<file path="src/rtl/alineador_serial_ctrl.sv">
// alineador_serial_ctrl: comma-based word aligner and sync FSM for the 10-bit
// 8b/10b serial receive path. Finds K28.5 (either disparity) in the raw bit
// stream, fixes the word boundary and presents framed words with a valid pulse.
//
// Optional build macro: ALINEADOR_ESTADISTICAS_EN
//   defined   -> perdidas_sync counts SYNCED -> SYNC_LOST transitions (saturating)
//   undefined -> perdidas_sync is tied to zero
module alineador_serial_ctrl #(
    parameter int unsigned                 cantidadBits = 10,
    parameter int unsigned                 COMMAS_LOCK  = 3,
    parameter int unsigned                 ERR_UNLOCK   = 4,
    parameter logic [cantidadBits-1:0]     COMMA_NEG    = 10'h17C,
    parameter logic [cantidadBits-1:0]     COMMA_POS    = 10'h283
) (
    input  logic                    clk,
    input  logic                    reset,
    input  logic                    entrada,
    output logic [cantidadBits-1:0] datos,
    output logic                    dato_valido,
    output logic                    sincronizado,
    output logic                    comma_detectado,
    output logic [3:0]              fase,
    output logic [7:0]              perdidas_sync
);

    localparam logic [1:0] SYNC_LOST = 2'd0;
    localparam logic [1:0] ACQUIRE   = 2'd1;
    localparam logic [1:0] SYNCED    = 2'd2;

    localparam int unsigned GoodW   = $clog2(COMMAS_LOCK + 1);
    localparam int unsigned ErrW    = $clog2(ERR_UNLOCK + 1);
    localparam logic [3:0]  FaseMax = 4'(cantidadBits - 1);

    // Only the 9 previous bits need storing; the newest bit comes straight
    // from the input pin to complete the window.
    logic [cantidadBits-2:0] sr_q, sr_d;
    logic [cantidadBits-1:0] ventana;
    logic [3:0]              fase_q, fase_d;
    logic [1:0]              estado_q, estado_d;
    logic [GoodW-1:0]        good_q, good_d;
    logic [ErrW-1:0]         err_q, err_d;
    logic [cantidadBits-1:0] datos_q, datos_d;
    logic                    valido_q, valido_d;
    logic                    comma_q;
    logic                    es_comma;
    logic                    frontera;

`ifdef ALINEADOR_ESTADISTICAS_EN
    logic [7:0]              perdidas_q, perdidas_d;
`endif

    // Window: newest bit in the MSB, oldest bit in bit0.
    assign ventana  = {entrada, sr_q};
    assign es_comma = (ventana == COMMA_NEG) || (ventana == COMMA_POS);
    assign frontera = (fase_q == FaseMax);

    // Next-state logic: phase tracking, acquire/lock/loss FSM and word capture.
    always_comb begin
        sr_d     = ventana[cantidadBits-1:1];
        fase_d   = frontera ? 4'd0 : fase_q + 4'd1;
        estado_d = estado_q;
        good_d   = good_q;
        err_d    = err_q;
        datos_d  = datos_q;
        valido_d = 1'b0;
`ifdef ALINEADOR_ESTADISTICAS_EN
        perdidas_d = perdidas_q;
`endif

        case (estado_q)
            SYNC_LOST: begin
                if (es_comma) begin
                    fase_d   = 4'd0;
                    good_d   = GoodW'(1);
                    estado_d = ACQUIRE;
                end
            end

            ACQUIRE: begin
                if (es_comma) begin
                    if (frontera) begin
                        if (good_q >= GoodW'(COMMAS_LOCK - 1)) begin
                            good_d   = GoodW'(COMMAS_LOCK);
                            err_d    = '0;
                            estado_d = SYNCED;
                        end else begin
                            good_d = good_q + 1'b1;
                        end
                    end else begin
                        // Comma at a new phase: restart the count there.
                        fase_d = 4'd0;
                        good_d = GoodW'(1);
                    end
                end
            end

            SYNCED: begin
                if (frontera) begin
                    datos_d  = ventana;
                    valido_d = 1'b1;
                end
                if (es_comma) begin
                    if (frontera) begin
                        err_d = '0;
                    end else if (err_q >= ErrW'(ERR_UNLOCK - 1)) begin
                        // Phase is deliberately left alone; SYNC_LOST realigns.
                        err_d    = '0;
                        good_d   = '0;
                        estado_d = SYNC_LOST;
`ifdef ALINEADOR_ESTADISTICAS_EN
                        if (perdidas_q != 8'hFF) begin
                            perdidas_d = perdidas_q + 8'd1;
                        end
`endif
                    end else begin
                        err_d = err_q + 1'b1;
                    end
                end
            end

            default: begin
                estado_d = SYNC_LOST;
                good_d   = '0;
                err_d    = '0;
            end
        endcase
    end

    // State registers, asynchronously cleared.
    always_ff @(posedge clk or posedge reset) begin
        if (reset) begin
            sr_q     <= '0;
            fase_q   <= 4'd0;
            estado_q <= SYNC_LOST;
            good_q   <= '0;
            err_q    <= '0;
            datos_q  <= '0;
            valido_q <= 1'b0;
            comma_q  <= 1'b0;
        end else begin
            sr_q     <= sr_d;
            fase_q   <= fase_d;
            estado_q <= estado_d;
            good_q   <= good_d;
            err_q    <= err_d;
            datos_q  <= datos_d;
            valido_q <= valido_d;
            comma_q  <= es_comma;
        end
    end

`ifdef ALINEADOR_ESTADISTICAS_EN
    // Sync-loss statistics counter, cleared only by reset.
    always_ff @(posedge clk or posedge reset) begin
        if (reset) begin
            perdidas_q <= 8'h00;
        end else begin
            perdidas_q <= perdidas_d;
        end
    end

    assign perdidas_sync = perdidas_q;
`else
    assign perdidas_sync = 8'h00;
`endif

    assign datos           = datos_q;
    assign dato_valido     = valido_q;
    assign sincronizado    = (estado_q == SYNCED);
    assign comma_detectado = comma_q;
    assign fase            = fase_q;

endmodule

</file>
<file path="config.mk">
export PLATFORM = asap7
export DESIGN_NAME = alineador_serial_ctrl
export DESIGN_NICKNAME = d
export VERILOG_FILES = /design/src/rtl/alineador_serial_ctrl.sv
export SDC_FILE = /design/constraint.sdc
export NUM_CORES = 1
export LEC_CHECK = 0
export BUFFER_PORTS_ARGS = -buffer_cell BUFx3_ASAP7_75t_R
export CAP_MARGIN = 10
export CORE_MARGIN = 1
export CORE_UTILIZATION = 55
export CORNER = TC
export DETAILED_ROUTE_END_ITERATION = 6
export PLACE_DENSITY = 0.91
export SLEW_MARGIN = 20
export SYNTH_ARGS = -nofsm -noshare
export SYNTH_HDL_FRONTEND = slang
export SYNTH_SLANG_ARGS = --single-unit
</file>
<file path="constraint.sdc">
# times in ps, capacitances in fF
create_clock -name clk -period 350 [get_ports clk]
set_input_delay 105 -clock clk [delete_from_list [all_inputs] [get_ports clk]]
set_output_delay 105 -clock clk [all_outputs]
set_load 2 [all_outputs]
</file>
==> run metrics, run 1 <==
drt first pass iters 2; filler cell count 190; Worst EP required 245 ps; Hold Path Class input port to register; dpl hpwl 277 um; peak per-stage delay on the critical path 79 ps; accumulated negative setup slack 0 ps; average wire per cell in the routed design 1.49 um; switching power summed over all nets 0.0721 mW; cells traversed along the worst timing path INVx1, AND2x2, BUFx3; Die H 8.20 um; launching element type of the critical path register; Worst Hold Margin 53.2 ps; Compound-Gate Fraction of Synth Area 0.167; # IOs 28; number of buffers and inverters on the critical path 2; startpoint of the worst register-to-register path estado_q[1]; Crit path max-delay family flip-flops; M4 track demand over resource in global routing 0.0375; launch instance of the worst min-delay path entrada; CP Class register to output pin; most instantiated flip-flop cell in the synthesis netlist DFFASRHQNx1_ASAP7_75t_R; Worst-path clk slew 29 ps; xor and xnor area share after synthesis 0.00760; total of max-cap violations 0; switching share of total power 0.359; internal power 0.129 mW; fraction of post-synthesis cell area in the top cell type by area 0.557; maximum clock path buffer count 2; combinational cell fraction of total power 0.288; top cell type by total area after synthesis DFFASRHQNx1_ASAP7_75t_R; Placement Cell Area 25.0 um2; Initial DRC Count 37; total clock sinks 31; final worst slack 11.8 ps; diode count 0; core region area 36.6 um2; leak pwr 18.8 nW; total wirelength of the detailed-routed design 364 um; die footprint 67.2 um2; launching element of the worst setup path estado_q[1]; sequential share of power 0.454; number of global-route vias before repair 1341; routability congestion estimate from global placement 0.521; Yosys cell types 28; Seq/Total Area, Yosys 0.557; synthesis-stage register bit count 31; CTS Buf Count 5; H-Tree Depth 2; detailed-route DRC error count 0; transition time at the pin with the least slew margin 91.5 ps; total count of hold-check failures in the final report 0; antenna violation net count after detailed routing 0; port bufs 19; area share of fa/ha/maj cells after synthesis 0; routed vias/inst 5.83; Worst R2R Setup Slack 50 ps; CP Max Fanout 13; final design utilization 0.699; setup repair after global routing missed its margin false; cell count after synthesis 145; final cell area excluding filler cells 25.6 um2; ranking of synthesized cells by area DFFASRHQNx1_ASAP7_75t_R 56%, OA21x2_ASAP7_75t_R 6.8%, AO21x1_ASAP7_75t_R 6.2%; wire length of the first global-routing pass 603 um; largest voltage drop on the vdd net 2.98 mV; Placement Rows 22; category of the worst setup path capture point output pin; Worst Skew 4.58 ps; average cell area after synthesis 0.146 um2; global-route congestion overflow total 0; most frequent cells in the layout 31 x DFFASRHQNx1_ASAP7_75t_R, 31 x TIEHIx1_ASAP7_75t_R, 30 x INVx1_ASAP7_75t_R, 22 x BUFx3_ASAP7_75t_R, 15 x AO21x1_ASAP7_75t_R; overall track demand over capacity in global routing 0.0713; Final Slew Violations 0; CTS Hold Buffers Added 0; Post-Syn Area 21.1 um2; Post-layout nets 203; via count of the routed design 1422; Fmax achieved 2960 MHz; outcome complete, no violations; maximum number of pins on one net before global-route repair 22; TritonCTS clock tree built; Arrival @ worst endpoint 233 ps; fraction of M2 tracks used by global routing 0.134; portion of total power attributed to the clock network 0.258; Final Setup Violations 0; clock latency of the later-clocked register in the worst-skew pair 50 ps; headroom to the max-slew limit 0.714; simple-gate area share of the yosys netlist 0.153; Most Crowded Layer GR M3; Area Overhead vs Synth 21.1%; minimum period implied by the final worst setup slack 338 ps; Synthesis Warnings 1; power density over the cells 7860 nW/um2; effective utilization at floorplan 0.577; final clock period utilization by the worst path 0.966; Async S/R FF share, synth 1.00; main combinational cell family by area after synthesis compound AO/OA/AOI/OAI gates; cell at the slowest stage of the critical path DFFASRHQNx1_ASAP7_75t_R; CTS Root Buffer Type BUFx2_ASAP7_75t_R; ratio of cells with drive above 1 in the final layout 0.270; floorplan die width 8.20 um; post-place setup slack 31.1 ps; M3 Use GR 0.155
[Yosys cell counts (2+ instances only)]
master	n
NOR2x1_ASAP7_75t_R	4
OR2x2_ASAP7_75t_R	2
AO22x1_ASAP7_75t_R	2
AND3x1_ASAP7_75t_R	5
INVx1_ASAP7_75t_R	30
NAND2x1_ASAP7_75t_R	4
DFFASRHQNx1_ASAP7_75t_R	31
OA21x2_ASAP7_75t_R	14
AND4x2_ASAP7_75t_R	2
AO21x1_ASAP7_75t_R	15
OR3x1_ASAP7_75t_R	3
OR4x1_ASAP7_75t_R	4
AND5x1_ASAP7_75t_R	2
AOI22x1_ASAP7_75t_R	2
AND2x2_ASAP7_75t_R	3
BUFx2_ASAP7_75t_R	10
[state kept, by name, summed over array words and instances, names as in the netlist]
name	flops
estado_q	2
sr_q	9
err_q	2
fase	4
good_q	2
comma_detectado	1
dato_valido	1
datos	10
[layer usage]
metal / routed length (um) / vias to the layer above
M3: 199 / 85
M1: - / 532
M4: 39 / 21
M5: 14 / 0
M7: 0 / -
M6: 0 / 0
M2: 111 / 784
[through the flow]
step	cells	power (mW)
after floorplan	182	0.138
after global placement	236	0.149
after detailed placement	236	0.151
after CTS	243	0.201
after global routing	244	0.209
final	244	0.201
[what timing repair did]
item	4_1_cts	5_1_grt
setup endpoints to repair	0	1
resized for setup	0	0
setup buffers	0	1
[area by class of cell]
cell class	count	area [um2]	area share
sequential	31	11.8	0.460
multi-input combinational	69	6.93	0.271
timing repair buffer	22	1.92	0.0753
tie	39	1.71	0.0667
inverter	32	1.47	0.0576
tap	44	1.28	0.0502
clock buffer	6	0.437	0.0171
clock inverter	1	0.0729	0.00285
[power by group through the flow]
stage	registers, mW	clock network [mW]	logic, mW
2_1_floorplan	0.0922	0	0.0456
3_3_place_gp	0.0930	0	0.0561
3_5_place_dp	0.0935	0	0.0575
4_1_cts	0.0911	0.0520	0.0578
5_1_grt	0.0918	0.0562	0.0607
6_report	0.0912	0.0518	0.0580
[worst paths after layout]
| path | end | cells past startpoint |
|---|---|---|
| min in group asynchronous | fase[0] | 2 |
| max in group asynchronous | sr_q[0] | 3 |
| setup / recovery | sincronizado | 3 |
| hold / removal | sr_q[8] | 1 |
| hold reg to reg | sr_q[7] | 1 |
| setup reg to reg | good_q[1] | 7 |
[kinds of logic after synthesis]
logic type / Yosys count
buf+inv: 43
compound gates: 35
simple gates: 33
flops: 31
other cells: 2
xor+xnor: 1
(Power assumes the default switching activity.)
==> run 2, diff against run 1 <==
CORE_ASPECT_RATIO = 0.9   (was unset)
PLACE_DENSITY = 0.78   (was 0.91)
==> run 2 against run 1 <==
  * Register-to-register slack barely moved
  * Critical endpoint unchanged
  * Largest power group unchanged
  * Cell area is 0.23% higher
  * Non-clock buffer count decreased by 1
==> run metrics, run 2 (synthesized netlist as in run 1, its figures left out) <==
outcome complete, no violations (unchanged); maximum clock path buffer count 2 (unchanged); Worst-path clk slew 30 ps (was 29 ps); CTS Buf Count 5 (unchanged); overall track demand over capacity in global routing 0.0748 (was 0.0713); M2 wire length 123 um (was 111 um); via count of the routed design 1395 (was 1422); total of max-cap violations 0 (unchanged); Worst Hold Endpoint sr_q[6] (was sr_q[8]); number of global-route vias before repair 1311 (was 1341); launch instance of the worst min-delay path sr_q[7] (was entrada); CTS Hold Buffers Added 0 (unchanged); antenna violation net count after detailed routing 0 (unchanged); critical register-to-register path endpoint good_q[1] (unchanged); total wirelength of the detailed-routed design 365 um (was 364 um); category of the worst setup path capture point output pin (unchanged); final design utilization 0.698 (was 0.699); worst hold path stage count 1 (unchanged); routed vias/inst 5.76 (was 5.83); combinational cell fraction of total power 0.262 (was 0.288); total power after layout 0.214 mW (was 0.201 mW); Largest register FFs 10 (unchanged); routed wl M4 44 um (was 39 um); ratio of cells with drive above 1 in the final layout 0.270 (unchanged); Area Overhead vs Synth 21.4% (was 21.1%); Final Slew Violations 0 (unchanged); power density over the cells 8330 nW/um2 (was 7860 nW/um2); path length in cells of the critical path 2 (was 3); cell at the slowest stage of the critical path DFFASRHQNx1_ASAP7_75t_R (unchanged); final clock period utilization by the worst path 0.938 (was 0.966); Placement Rows 21 (was 22); average wire per cell in the routed design 1.51 um (was 1.49 um); TritonCTS clock tree built (unchanged); diode count 0 (unchanged); peak per-stage delay on the critical path 87 ps (was 79 ps); internal power 0.141 mW (was 0.129 mW); effective utilization at floorplan 0.575 (was 0.577); maximum number of pins on one net before global-route repair 32 (was 22); # resized after CTS 0 (unchanged); switching power summed over all nets 0.0723 mW (was 0.0721 mW); CP Class register to output pin (unchanged); die footprint 67.2 um2 (about the same); Fmax achieved 3050 MHz (was 2960 MHz); detailed-route DRC error count 0 (unchanged); wire length of the first global-routing pass 606 um (was 603 um); Worst R2R Setup Slack 49 ps (was 50 ps); core region area 36.7 um2 (was 36.6 um2); minimum period implied by the final worst setup slack 328 ps (was 338 ps); dpl hpwl 269 um (was 277 um); most frequent cells in the layout 31 x DFFASRHQNx1_ASAP7_75t_R, 31 x TIEHIx1_ASAP7_75t_R, 30 x INVx1_ASAP7_75t_R, 21 x BUFx3_ASAP7_75t_R, 15 x AO21x1_ASAP7_75t_R (was 31 x DFFASRHQNx1_ASAP7_75t_R, 31 x TIEHIx1_ASAP7_75t_R, 30 x INVx1_ASAP7_75t_R, 22 x BUFx3_ASAP7_75t_R, 15 x AO21x1_ASAP7_75t_R); Worst Skew 5.23 ps (was 4.58 ps); number of buffers and inverters on the critical path 1 (was 2); leak pwr 18.9 nW (was 18.8 nW); port bufs 19 (unchanged); H-Tree Depth 2 (unchanged); total clock sinks 31 (unchanged); total count of hold-check failures in the final report 0 (unchanged); CP Max Fanout 13 (unchanged); Final Setup Violations 0 (unchanged); global-route congestion overflow total 0 (unchanged); Die H 7.88 um (was 8.20 um); setup repair after global routing missed its margin false (unchanged); launching element type of the critical path register (unchanged); switching share of total power 0.339 (was 0.359); clock latency of the later-clocked register in the worst-skew pair 51 ps (was 50 ps); Crit path max-delay family flip-flops (unchanged); largest voltage drop on the vdd net 3.56 mV (was 2.98 mV); portion of total power attributed to the clock network 0.311 (was 0.258); accumulated negative setup slack 0 ps (unchanged); Arrival @ worst endpoint 223 ps (was 233 ps); routability congestion estimate from global placement 0.500 (was 0.521); Worst EP required 245 ps (about the same); headroom to the max-slew limit 0.706 (was 0.714); floorplan die width 8.53 um (was 8.20 um); Initial DRC Count 20 (was 37); drt first pass iters 3 (was 2); CTS Root Buffer Type BUFx2_ASAP7_75t_R (unchanged); Post-layout nets 202 (was 203); # IOs 28 (unchanged); transition time at the pin with the least slew margin 93.9 ps (was 91.5 ps); post-CTS setup buffers 0 (unchanged); Hold Path Class register to register (was input port to register); R2R cell count 6 (was 7); cells traversed along the worst timing path AND2x2, BUFx3 (was INVx1, AND2x2, BUFx3); startpoint of the worst register-to-register path estado_q[0] (was estado_q[1]); sequential share of power 0.427 (was 0.454); M3 WL 184 um (was 199 um)
## run 2: stage by stage
| stage | instances | cell area, um2 | setup slack, ps | hold WS [ps] |
|---|---|---|---|---|
| 5_1_grt | 242 | 25.6 | 14.5 | 48.6 |
| 4_1_cts | 242 | 25.6 | 22.2 | 51.8 |
| 3_5_place_dp | 234 | 24.9 | 30.5 | 58.5 |
| 6_report | 242 | 25.6 | 21.7 | 53.7 |
| 3_3_place_gp | 234 | 24.9 | 36.7 | 57.6 |
| 2_1_floorplan | 182 | 22.7 | 63.0 | 54.2 |
## run 2: routing by layer
metal,vias to the layer above,track usage,part of all wire
M1,531,-,-
M5,0,0.0282,0.036
M2,755,0.157,0.34
M6,0,0,0
M7,-,0,0
M3,88,0.144,0.50
M4,21,0.0425,0.12
## run 2: power by group through the flow
stage	Clock, mW	Combinational [mW]	Sequential (mW)
3_3_place_gp	0	0.0547	0.0931
3_5_place_dp	0	0.0559	0.0933
5_1_grt	0.0699	0.0591	0.0921
4_1_cts	0.0675	0.0560	0.0910
2_1_floorplan	0	0.0456	0.0922
6_report	0.0664	0.0561	0.0912
## run 2: area by class of cell
class	count	area, um2
Inverter	32	1.47
Tap cell	42	1.22
Fill cell	190	11.1
Clock buffer	8	0.714
Timing Repair Buffer	21	1.84
Sequential cell	31	11.8
Multi-Input combinational cell	69	6.93
Tie cell	39	1.71
## run 2: how the worst max path moves through the flow
stage / startpoint / endpoint / slack (ps)
global route: estado_q[0] / sincronizado / 15
finish: estado_q[0] / sincronizado / 22
floorplan: entrada / err_q[0] / 63
global placement: entrada / err_q[0] / 37
detailed placement: entrada / err_q[0] / 31
CTS: estado_q[0] / sincronizado / 22
